===== src/rtl/my_serial_to_parallel_if.sv =====
// Bundle of bit-strobe, word handshake and status signals for the serial-to-parallel receiver.
interface my_serial_to_parallel_if #(
    parameter int N = 4
);
    localparam int CW = (N > 1) ? $clog2(N) : 1;

    logic          en;
    logic          serial_in;
    logic          clr_ovr;
    logic          ready;
    logic [N-1:0]  datar;
    logic          valid;
    logic          overrun;
    logic [CW-1:0] bit_cnt;

    modport master (
        output en, serial_in, clr_ovr, ready,
        input  datar, valid, overrun, bit_cnt
    );

    modport slave (
        input  en, serial_in, clr_ovr, ready,
        output datar, valid, overrun, bit_cnt
    );
endinterface


===== src/rtl/my_serial_to_parallel.sv =====
// Receive end of the PISO link: shifts in one bit per enabled clock, assembles N-bit words
// and offers each on datar with a valid/ready handshake; sticky overrun flags dropped words.
module my_serial_to_parallel #(
    parameter int N         = 4,
    parameter bit MSB_FIRST = 1'b0
) (
    input  logic                   clk,
    input  logic                   rst,
    my_serial_to_parallel_if.slave bus
);
    localparam int            CW   = (N > 1) ? $clog2(N) : 1;
    localparam logic [CW-1:0] LAST = CW'(N - 1);

    logic [N-1:0]  shift_r;
    logic [N-1:0]  shift_s;
    logic [N-1:0]  word_s;
    logic [N-1:0]  datar_r;
    logic [N-1:0]  datar_s;
    logic [CW-1:0] cnt_r;
    logic [CW-1:0] cnt_s;
    logic          valid_r;
    logic          valid_s;
    logic          overrun_r;
    logic          overrun_s;
    logic          complete_s;

    // Serial side: word assembly including the bit arriving on this edge
    always_comb begin
        if (MSB_FIRST) begin
            word_s = {shift_r[N-2:0], bus.serial_in};
        end else begin
            word_s = {bus.serial_in, shift_r[N-1:1]};
        end
        complete_s = bus.en && (cnt_r == LAST);
        shift_s    = shift_r;
        cnt_s      = cnt_r;
        if (bus.en) begin
            shift_s = word_s;
            if (complete_s) begin
                cnt_s = {CW{1'b0}};
            end else begin
                cnt_s = cnt_r + CW'(1);
            end
        end else begin
            shift_s = shift_r;
            cnt_s   = cnt_r;
        end
    end

    // Consumer side: handshake and sticky overrun; a set on the same edge beats clr_ovr
    always_comb begin
        datar_s = datar_r;
        valid_s = valid_r;
        if (bus.clr_ovr) begin
            overrun_s = 1'b0;
        end else begin
            overrun_s = overrun_r;
        end
        if (complete_s) begin
            if (valid_r && !bus.ready) begin
                overrun_s = 1'b1;
            end else begin
                datar_s = word_s;
                valid_s = 1'b1;
            end
        end else if (valid_r && bus.ready) begin
            valid_s = 1'b0;
        end else begin
            valid_s = valid_r;
        end
    end

    // State registers with asynchronous reset discarding any partial word
    always_ff @(posedge clk or posedge rst) begin
        if (rst) begin
            shift_r   <= {N{1'b0}};
            cnt_r     <= {CW{1'b0}};
            datar_r   <= {N{1'b0}};
            valid_r   <= 1'b0;
            overrun_r <= 1'b0;
        end else begin
            shift_r   <= shift_s;
            cnt_r     <= cnt_s;
            datar_r   <= datar_s;
            valid_r   <= valid_s;
            overrun_r <= overrun_s;
        end
    end

    assign bus.datar   = datar_r;
    assign bus.valid   = valid_r;
    assign bus.overrun = overrun_r;
    assign bus.bit_cnt = cnt_r;
endmodule


===== src/flat_wrapper.sv =====
// flat-port wrapper written by rule: the top's interface ports become plain ports
module my_serial_to_parallel_flat 
#(
    parameter int N         = 4,
    parameter bit MSB_FIRST = 1'b0
)
  (clk, rst, bus_en, bus_serial_in, bus_clr_ovr, bus_ready, bus_datar, bus_valid, bus_overrun, bus_bit_cnt);
  my_serial_to_parallel_if #(.N(N)) bus_i ();
  input  logic clk;
  input  logic rst;
  input wire logic [$bits(bus_i.en)-1:0] bus_en;
  input wire logic [$bits(bus_i.serial_in)-1:0] bus_serial_in;
  input wire logic [$bits(bus_i.clr_ovr)-1:0] bus_clr_ovr;
  input wire logic [$bits(bus_i.ready)-1:0] bus_ready;
  output wire logic [$bits(bus_i.datar)-1:0] bus_datar;
  output wire logic [$bits(bus_i.valid)-1:0] bus_valid;
  output wire logic [$bits(bus_i.overrun)-1:0] bus_overrun;
  output wire logic [$bits(bus_i.bit_cnt)-1:0] bus_bit_cnt;
  assign bus_i.en = bus_en;
  assign bus_i.serial_in = bus_serial_in;
  assign bus_i.clr_ovr = bus_clr_ovr;
  assign bus_i.ready = bus_ready;
  assign bus_datar = bus_i.datar;
  assign bus_valid = bus_i.valid;
  assign bus_overrun = bus_i.overrun;
  assign bus_bit_cnt = bus_i.bit_cnt;
  my_serial_to_parallel #(.N(N), .MSB_FIRST(MSB_FIRST)) u_core (.clk(clk), .rst(rst), .bus(bus_i));
endmodule

===== config.mk =====
export PLATFORM = ihp-sg13g2
export DESIGN_NAME = my_serial_to_parallel_flat
export DESIGN_NICKNAME = d
export VERILOG_FILES = /design/src/rtl/my_serial_to_parallel_if.sv /design/src/rtl/my_serial_to_parallel.sv /design/src/flat_wrapper.sv
export SDC_FILE = /design/constraint.sdc
export NUM_CORES = 1
export LEC_CHECK = 0
export ABC_AREA = 1
export CAP_MARGIN = 20
export CELL_PAD_IN_SITES_DETAIL_PLACEMENT = 0
export CELL_PAD_IN_SITES_GLOBAL_PLACEMENT = 1
export CORE_AREA = 22 22 85 88
export CTS_CLUSTER_DIAMETER = 200
export DETAILED_ROUTE_END_ITERATION = 16
export DIE_AREA = 0 0 107 110
export DONT_BUFFER_PORTS = 1
export PLACE_DENSITY = 0.44
export SLEW_MARGIN = 10
export SYNTH_ARGS = -nofsm -noshare
export SYNTH_HDL_FRONTEND = slang
export SYNTH_SLANG_ARGS = --single-unit

===== constraint.sdc =====
create_clock -name clk -period 0.8 [get_ports clk]
set_input_delay 0.04 -clock clk [delete_from_list [all_inputs] [get_ports clk]]
set_output_delay 0.04 -clock clk [all_outputs]
set_load 0.01 [all_outputs]

# Yosys cells after proc, flatten, opt, wreduce, memory -nomap -nowiden
# Index checks and enable logic that the tools add are counted.
[totals]
ff_bits = 12
input_bits = 6
wordCells = 23
[op_classes]
addsub = 1
n_eq_ne = 2
mux = 7
n_bitwise = 1
n_reduce_logical = 7
[ops]
columns = ["cell", "count"]
rows = [
  ["1-bit 2-to-1 mux", 6],
  ["2-bit AND reduction", 2],
  ["1-bit logical AND", 3],
  ["2-bit by 1-bit adder with 2-bit output (second input constant)", 1],
  ["2-bit equality test (second input constant)", 1],
  ["2-bit 2-to-1 mux", 1],
  ["2-bit inequality test (second input constant)", 1],
  ["2-bit nonzero test", 1],
  ["1-bit logical NOT", 1],
  ["1-bit NOT", 1],
]

# Logic depth before layout (Yosys ltp)
# Gate-level depths: netlist (run 1).
[depth]
word_depth = 4
mapped_depth = 5
mapped_depth_nobuf = 5

# Worst setup path after synthesis (run 1)
# Ideal clock, no wire load.
[synth_path]
kind = "flip-flop to flip-flop"
startpoint = "register u_core.cnt_r[0] (netlist: u_core.bus.bit_cnt[0])"
endpoint = "register u_core.datar_r[0] (netlist: u_core.bus.datar[0])"
setup_ns = 0.120
arrival_time_ns = 0.539
required_time_ns = 0.680
slack_ns = 0.141
path_stages_with_launch = 6
path_buffers = 0
path_cell_list = "dfrbpq_1 > nand2_2 > nor2b_2 > nand2_2 > nand2_1 > nand2_1"
[synth_between]
elab_chain_cells = 3
[synth_rtl]
columns = ["item", "line", "source"]
rows = [
  ["from (decl)", "my_serial_to_parallel.sv:19", "logic [CW-1:0] cnt_r;"],
  ["from (signal assigned)", "my_serial_to_parallel.sv:77", "cnt_r <= {CW{1'b0}};"],
  ["from (signal assigned)", "my_serial_to_parallel.sv:83", "cnt_r <= cnt_s;"],
  ["2-bit equality test", "my_serial_to_parallel.sv:34", "complete_s = bus.en && (cnt_r == LAST);"],
  ["1-bit logical AND", "my_serial_to_parallel.sv:34", ""],
  ["2-bit AND reduction (no line)", "n/a", ""],
  ["to (signal assigned)", "my_serial_to_parallel.sv:78", "datar_r <= {N{1'b0}};"],
  ["to (signal assigned)", "my_serial_to_parallel.sv:84", "datar_r <= datar_s;"],
  ["to (decl)", "my_serial_to_parallel.sv:17", "logic [N-1:0] datar_r;"],
]
# No other way between the ends.
# A chain may end at the register's enable or synchronous reset.

# Final worst setup path (run 1)
[layout_path]
startpoint = "register u_core.cnt_r[0] (netlist: u_core.bus.bit_cnt[0])"
endpoint = "register u_core.datar_r[3] (netlist: u_core.bus.datar[3])"
# The elaborated chain is that of the path after synthesis.

==> impl_results.md, run 1 <==
* Outcome: finished, violations left
* Failing checks: negative hold slack
* DR vias/cell at 5.66
* Max Cap Viol at 0
* Lkg Pwr at between 150 and 200 nW
* Io pins at 14
* Register area share after synthesis at 0.673
* Die width at around 110 um
* Post-DP HPWL at about 1.1 mm
* HP Class: primary input to flop
* CTS H-tree depth at 1
* Synth Net Count at 46
* CP startpoint kind: flop
* Clk buf depth at 2
* Core footprint at 4040 um^2
* RSZ-0062 raised after global routing: false
* VDD IR max at 0.00401 V
* Critical path's largest stage delay at around 0.21 ns
* FMAX at 1450 MHz
* Area contributors post-synth: dfrbpq_1 67%, nand2_1 9.1%, nand3_1 4.5%
* Clk slew on worst S/H paths at 0.07 ns
* Seq cells post-synth at 11
* Crit-path cells: nand2_2, nor2b_2, nand2_2, nand2_1, nand2_1
* Yosys warns at 1
* Final setup violation count at 0
* WL final at ~1.4 mm
* Final hold violations at 4
* Initial Util at 0.198
* Crit-path max FO at 6
* Largest net degree at the start of global routing at 8
* Post-CTS Setup Inserts at 0
* Share of cells above drive strength 1 at 0.180
* Syn Area/Cell at between 20 and 25 um^2
* GPL Wtd Cong at between 0.4 and 0.5
* Die Footprint at between 10000 and 15000 um^2
* Hold_ws at -0.0707 ns
* Routed vias at about 280
* Sum Neg Setup Slack at 0 ns
* Overall Power at 1.53 mW
* Initial antenna violation count at 0
* Site Rows at 17
* CTS Hold Bufs at 2
* Drt first pass iters at 4
* Worst-Margin Slew at 0.185 ns
* CP arrival at about 0.75 ns
* Diode count at 0
* Max-fanout violation count at 0
* First-pass GRT wire length at approximately 2.1 mm
* All-layer global routing usage at 0.0181
* Clock root buffer: buf_2
* Cell taking the most area after synthesis: dfrbpq_1
* Gates resized, CTS repair at 0
* Most common cell after layout, fill and taps aside: dfrbpq_1
* IO buf count at 0
* Util after Layout at 0.222
* Synthesized area at 800 um^2
* Drc violations at 0
* Synth top area share at 0.673
* Slowest CP cell: dfrbpq_1
* Crit. End Element: flop
* Critical path class: flop to flop
* Vias in the first global route at approximately 320
* Unique masters post-synth at 13
* Starting DRT DRC Count at 10
* CP required at roughly 0.86 ns
* TritonCTS Buffers at 3
* Tapcells at 0
* Pwr dens at about 1700 nW/um^2
* Tmin final at about 0.7 ns
* DRT antenna net count at 0
* Commonest non-fill, non-tap cells in the layout: 11 x dfrbpq_1, 10 x nand2_1, 5 x buf_2, 4 x inv_1, 4 x nand3_1
* Drt wl/cell at about 28 um
* Fillers at about 290
* Clock skew at 0.00234 ns
* Final non-filler cell total at 50
* Max-slew violations at 0
* Area growth from synthesis to layout at 12.2%
* TritonCTS clock tree: built
* Global route total overflow at 0
* CTS sink cnt at 11
* Final net count at 57
* Die Span Y at approximately 110 um
* Cells after Synth at 40
* Max_slew headroom at 0.926
* Cells after DPL at 44
* Period utilisation layout at 0.860
* Clock Latency Late Sink at around 0.17 ns
cell usage after synthesis, drive strengths merged:
master	count
nand2b	2
nor2	1
nor2b	1
xnor2	1
xor2	1
inv	3
nand3	4
o21ai	2
nand2	12
a21oi	1
dfrbpq	11
mux2	1
kinds of logic (layout without fill, tap and decap cells):
kind of cell | after synthesis | after routing | share of synthesized area
AOI/OAI and AO/OA | 3 | 3 | 0.0340
xor gates and xnor gates | 2 | 2 | 0.0363
and+or+nand+nor | 20 | 20 | 0.211
buffers and inverters | 3 | 13 | 0.0204
muxes | 1 | 1 | 0.0249
DFF | 11 | 11 | 0.673
layer usage:
metal   wire length [um]  vias up  track usage  share of wire
Metal1                 -      155            -              -
Metal5                 0        -            0              0
Metal4                17        0            0          0.012
Metal3               725        3       0.0318           0.52
Metal2               650      125       0.0413           0.47
layout make-up:
type / instances / area [um^2] / area share
Sequential cell: 11 / 539 / 0.600
Multi-Input combinational cell: 26 / 245 / 0.273
Timing Repair Buffer: 6 / 65.3 / 0.0727
Clock buffer: 3 / 27.2 / 0.0303
Inverter: 3 / 16.3 / 0.0182
Clock inverter: 1 / 5.44 / 0.00606
worst max-delay path: cells and delay by family (launching register included):
family        cells  cell delay [ns]
flops             1             0.21
simple gates      5             0.38
registers in the layout (all words and copies together) (netlist names):
register,cells
u_core.bus.datar,4
u_core.shift_r,3
u_core.bus.bit_cnt,2
u_core.bus.overrun,1
u_core.bus.valid,1
through the flow:
step                      worst slack (ns)  cell area (um^2)
after detailed placement             0.129               833
after CTS                           0.0989               898
after global placement               0.143               833
after global routing                0.0338               898
final                                0.112               898
after floorplan                      0.141               800
worst paths after layout:
path                                        from                   to  slack [ns]  cells after the start
max reg2reg                u_core.bus.bit_cnt[0]  u_core.bus.datar[3]        0.11                      5
max                        u_core.bus.bit_cnt[0]  u_core.bus.datar[3]        0.11                      5
min reg2reg                    u_core.shift_r[1]    u_core.shift_r[1]        0.31                      2
min in group asynchronous                    rst     u_core.bus.valid        0.15                      1
min                                       bus_en    u_core.shift_r[1]       -0.07                      1
max in group asynchronous                    rst    u_core.shift_r[3]        0.49                      2
power by group:
group	switching, mW	internal [mW]
logic	0.126	0.116
clock network	0.128	0.0791
registers	0.0952	0.986
total	0.350	1.18
No activity file was read; power rests on OpenSTA's default activity.
==> run 2: changes to the inputs <==
--- a/config.mk
+++ b/config.mk
@@ -14,7 +14,9 @@
 export DETAILED_ROUTE_END_ITERATION = 16
 export DIE_AREA = 0 0 107 110
 export DONT_BUFFER_PORTS = 1
+export MAX_ROUTING_LAYER = Metal4
 export PLACE_DENSITY = 0.44
+export RECOVER_POWER = 100
 export SLEW_MARGIN = 10
 export SYNTH_ARGS = -nofsm -noshare
 export SYNTH_HDL_FRONTEND = slang
==> run 2 against run 1 <==
  * The flow still finishes with violations (negative hold slack)
  * Non-clock buffer count did not move
  * Sequential share of layout area grew 0.12 points
  * Via count up 2.1%
  * First-iteration DRC count increased by 60%
  * Core utilization about the same
  * Final cell count is the same
  * Critical path depth unchanged
  * Wire length up 0.43%
  * Critical path type unchanged
  * Critical endpoint unchanged
  * Largest power group unchanged
==> impl_results.md, run 2 (synthesis results as in run 1) <==
* Delay-heaviest family, CP: simple AND/OR/NAND/NOR gates
* Final setup violation count at 0
* Crit. End Element: flop
* Lkg Pwr at slightly below 200 nW
* Vias in the first global route at around 320
* Worst-Margin Slew at ~0.18 ns
* Core footprint at 4040 um^2
* CTS sink cnt at 11
* First-pass GRT wire length at between 2 and 2.5 mm
* Critical path's largest stage delay at 0.21 ns
* Critical path class: flop to flop
* Register area at roughly 540 um^2
* CTS H-tree depth at 1
* Starting DRT DRC Count at 16
* Area growth from synthesis to layout at 12.0%
* Global route total overflow at 0
* Most common cell after layout, fill and taps aside: dfrbpq_1
* Commonest non-fill, non-tap cells in the layout: 11 x dfrbpq_1, 10 x nand2_1, 4 x inv_1, 4 x nand3_1, 4 x buf_2
* DRT antenna net count at 0
* Util after Layout at 0.222
* Clock skew at roughly 0.0064 ns
* Final Cell Area at 896 um^2
* IO buf count at 0
* Setup slack after layout at 0.106 ns
* Fillers at 291
* TritonCTS Buffers at 3
* Final net count at 57
* Max-fanout violation count at 0
* Gates resized, CTS repair at 0
* Clk slew on worst S/H paths at roughly 0.070 ns
* Io pins at 14
* Crit-path cells: nand2_2, nor2b_2, nand2_2, nand2_1, nand2_1
* Outcome: finished, violations left
* DR vias/cell at between 5 and 6
* Clock root buffer: buf_2
* Tmin final at just under 0.7 ns
* CP bufs+invs at 0
* TritonCTS clock tree: built
* Sum Neg Setup Slack at 0 ns
* Drt first pass iters at 4
* Crit-path max FO at 6
* Pwr dens at about 1700 nW/um^2
* Drc violations at 0
* Site Rows at 17
* Die Footprint at ~12000 um^2
* Placed inst area at approximately 830 um^2
* Share of cells above drive strength 1 at 0.160
* CP startpoint kind: flop
* Largest net degree at the start of global routing at 8
* Post-DP HPWL at 1.07 mm
* Clk buf depth at 2
* Routed vias at 289
* Die Span Y at approximately 110 um
* Final hold violations at 4
* Hold_ws at -0.0729 ns
* Max Cap Viol at 0
* CTS Hold Bufs at 2
* Initial antenna violation count at 0
* Overall Power at about 1.5 mW
* Initial Util at 0.198
* Diode count at 0
* Clock Latency Late Sink at 0.17 ns
* RSZ-0062 raised after global routing: false
* Max_slew headroom at 0.928
* Tapcells at 0
* FMAX at between 1000 and 1500 MHz
* Drt wl/cell at between 20 and 30 um
* CP arrival at 0.76 ns
* VDD IR max at 0.00401 V
* CP required at between 0.8 and 0.9 ns
* Die width at ~110 um
* Slowest CP cell: dfrbpq_1
* Area of the multi-input gates at between 200 and 250 um^2
* Period utilisation layout at 0.868
* Failing checks: negative hold slack
* Pre-CTS WS at 0.129 ns
* Largest register FFs at 4
* GPL Wtd Cong at roughly 0.58
* WL final at between 1 and 1.5 mm
* Max-slew violations at 0
* All-layer global routing usage at 0.0251
* HP Class: primary input to flop
[run 2: changes by cell type in the layout (fill, tap and decap cells not counted)]
| cell | delta |
|---|---|
| buf_1 | +1 |
| buf_2 | -1 |
[run 2: power by group]
part / internal, mW / total (mW) / switching, mW
Combinational: 0.115 / 0.242 / 0.127
Sequential: 0.987 / 1.08 / 0.0947
Clock: 0.0790 / 0.204 / 0.125
Total: 1.18 / 1.53 / 0.347
[run 2: metal layers]
layer   up-vias  track usage  wire length [um]
Metal3        4       0.0318               734
Metal1      155            -                 -
Metal5        -            -                 0
Metal4        0            0                10
Metal2      130       0.0417               656
[run 2: metrics by stage]
| step | hold slack, ns | std cells |
|---|---|---|
| final | -0.0729 | 50 |
| after global routing | -0.0758 | 50 |
| after CTS | -0.0697 | 50 |
| after detailed placement | 0.123 | 44 |
| after global placement | 0.120 | 44 |
| after floorplan | 0.112 | 40 |
[run 2: cell type report]
type / count / area share
Sequential cell: 11 / 0.601
Multi-Input combinational cell: 26 / 0.273
Timing Repair Buffer: 6 / 0.0709
Clock buffer: 3 / 0.0304
Inverter: 3 / 0.0182
Clock inverter: 1 / 0.00607
[run 2: path summary, 6_finish.rpt]
check	endpoint	slack, ns	cells after the start	from
worst max-delay path	u_core.bus.datar[3]	0.11	5	u_core.bus.bit_cnt[0]
min in group asynchronous	u_core.bus.valid	0.14	1	rst
max in group asynchronous	u_core.shift_r[3]	0.44	2	rst
worst min register to register	u_core.shift_r[1]	0.31	2	u_core.shift_r[1]
worst min-delay path	u_core.shift_r[1]	-0.07	1	bus_en
worst max register to register	u_core.bus.datar[3]	0.11	5	u_core.bus.bit_cnt[0]
[run 2: repair_timing]
action,4_1_cts,5_1_grt
setup endpoints to repair,0,0
setup buffers,0,0
hold endpoints to repair,7,5
==> run 3: changes to the inputs <==
--- a/config.mk
+++ b/config.mk
@@ -7,15 +7,13 @@
 export LEC_CHECK = 0
 export ABC_AREA = 1
 export CAP_MARGIN = 20
-export CELL_PAD_IN_SITES_DETAIL_PLACEMENT = 0
-export CELL_PAD_IN_SITES_GLOBAL_PLACEMENT = 1
 export CORE_AREA = 22 22 85 88
 export CTS_CLUSTER_DIAMETER = 200
 export DETAILED_ROUTE_END_ITERATION = 16
 export DIE_AREA = 0 0 107 110
 export DONT_BUFFER_PORTS = 1
 export MAX_ROUTING_LAYER = Metal4
-export PLACE_DENSITY = 0.44
+export PLACE_DENSITY = 0.38
 export RECOVER_POWER = 100
 export SLEW_MARGIN = 10
 export SYNTH_ARGS = -nofsm -noshare
==> run 3 against run 2 <==
  * The flow still finishes with violations (negative hold slack)
  * Fmax is 0.33% higher
  * Final cell count stayed put
  * Core utilization stayed put
  * Clock skew is 0.0060 ns lower
  * Global-route usage hardly changed
  * Non-clock buffer count stayed put
  * Combinational power hardly changed
  * Cell area stayed put
  * Critical endpoint unchanged
==> impl_results.md, run 3 (synthesis results as in run 1) <==
* Crit. End Element: flop
* Core footprint at 4040 um^2
* Tapcells at 0
* Die Footprint at approximately 12000 um^2
* Fillers at 299
* Drt first pass iters at 4
* Worst-Margin Slew at 0.191 ns
* Sum Neg Setup Slack at 0 ns
* Crit-path max FO at 6
* Comb pwr share at 0.159
* Commonest non-fill, non-tap cells in the layout: 11 x dfrbpq_1, 10 x nand2_1, 4 x inv_1, 4 x nand3_1, 4 x buf_2
* Site Rows at 17
* Sw Ratio at 0.228
* Clock share of power at 0.133
* Clock Latency Late Sink at between 0.15 and 0.2 ns
* Share of cells above drive strength 1 at 0.160
* Failing checks: negative hold slack
* Tmin final at ~0.69 ns
* Clk buf depth at 2
* Starting DRT DRC Count at 8
* Post-CTS Setup Inserts at 0
* Final setup violation count at 0
* Io pins at 14
* Routed wl Metal3 at 672 um
* Routed vias at 290
* RSZ-0062 raised after global routing: false
* DRT antenna net count at 0
* Outcome: finished, violations left
* Global route total overflow at 0
* GPL Wtd Cong at 0.582
* Pwr dens at between 1500 and 2000 nW/um^2
* Largest register FFs at 4
* Max Cap Viol at 0
* P_sw at 349 uW
* Lkg Pwr at just under 200 nW
* CTS H-tree depth at 1
* CP startpoint kind: flop
* HP Class: primary input to flop
* Clk slew on worst S/H paths at 0.07 ns
* Critical path class: flop to flop
* Initial Util at 0.198
* CP bufs+invs at 0
* Post-DP HPWL at about 1.1 mm
* Gates resized, CTS repair at 0
* Final hold violations at 4
* Die width at around 110 um
* Pint at 1.18 mW
* Vias in the first global route at around 300
* Metal4 Wirelength at ~8 um
* TritonCTS Buffers at 3
* Delay-heaviest family, CP: simple AND/OR/NAND/NOR gates
* First-pass GRT wire length at between 2 and 2.5 mm
* Clock root buffer: buf_2
* Overall Power at between 1.5 and 2 mW
* CP arrival at approximately 0.75 ns
* Max_slew headroom at 0.924
* Metal2 WL at approximately 750 um
* Most common cell after layout, fill and taps aside: dfrbpq_1
* All-layer global routing usage at 0.0253
* Clock skew at approximately 0.00040 ns
* Largest net degree at the start of global routing at 8
* IO buf count at 0
* CTS Hold Bufs at 2
* Drc violations at 0
* CTS sink cnt at 11
* Drt wl/cell at ~29 um
* Diode count at 0
* Critical path's largest stage delay at about 0.21 ns
* Reg power frac at 0.708
* VDD IR max at ~0.003 V
* WL final at around 1.4 mm
* Slowest CP cell: dfrbpq_1
* Die Span Y at 110 um
* Period utilisation layout at 0.865
* Area growth from synthesis to layout at 12.0%
* FMAX at between 1000 and 1500 MHz
* Crit-path cells: nand2_2, nor2b_2, nand2_2, nand2_1, nand2_1
* Final net count at 57
* Initial antenna violation count at 0
* Max-fanout violation count at 0
* TritonCTS clock tree: built
* DR vias/cell at 5.80
* Max-slew violations at 0
* Final Cell Area at ~900 um^2
* CP required at between 0.8 and 0.9 ns
* Placed inst area at 833 um^2
* Hold_ws at -0.0651 ns
-- run 3: cell counts in the layout (fill, tap and decap cells not counted) --
Identical to the previous run, type by type.
-- run 3: per-layer routing --
layer,share of wire,vias to the layer above,track usage
Metal1,-,157,-
Metal2,0.52,129,0.0466
Metal3,0.47,4,0.0283
Metal4,0.0056,0,0
Metal5,0,-,-
-- run 3: final timing paths --
kind	startpoint	end	slack (ns)	cells after the start
worst max-delay path	u_core.bus.bit_cnt[0]	u_core.bus.datar[3]	0.11	5
worst min-delay path	bus_en	u_core.shift_r[1]	-0.07	1
worst max register to register	u_core.bus.bit_cnt[0]	u_core.bus.datar[3]	0.11	5
worst min register to register	u_core.shift_r[1]	u_core.shift_r[1]	0.31	2
max in group asynchronous	rst	u_core.bus.datar[2]	0.44	2
min in group asynchronous	rst	u_core.bus.valid	0.15	1
-- run 3: stage by stage --
step | instances | util | worst slack (ns)
2_1_floorplan | 40 | - | 0.141
3_3_place_gp | 44 | 0.206 | 0.148
3_5_place_dp | 44 | 0.206 | 0.128
4_1_cts | 50 | 0.222 | 0.0986
5_1_grt | 50 | 0.222 | 0.0307
6_report | 50 | 0.222 | 0.108
-- run 3: cell type report --
class                      instances  area (um^2)  share of cell area
clock inverter                     1         5.44             0.00607
inverter                           3         16.3              0.0182
clock buffer                       3         27.2              0.0304
sequential                        11          539               0.601
multi-input combinational         26          245               0.273
timing repair buffer               6         63.5              0.0709
-- run 3: power groups by stage --
stage / Clock, mW / Combinational, mW / Sequential (mW)
floorplan: 0 / 0.153 / 1.09
global placement: 0 / 0.245 / 1.11
detailed placement: 0 / 0.242 / 1.11
CTS: 0.210 / 0.253 / 1.09
global route: 0.228 / 0.281 / 1.10
finish: 0.204 / 0.243 / 1.08
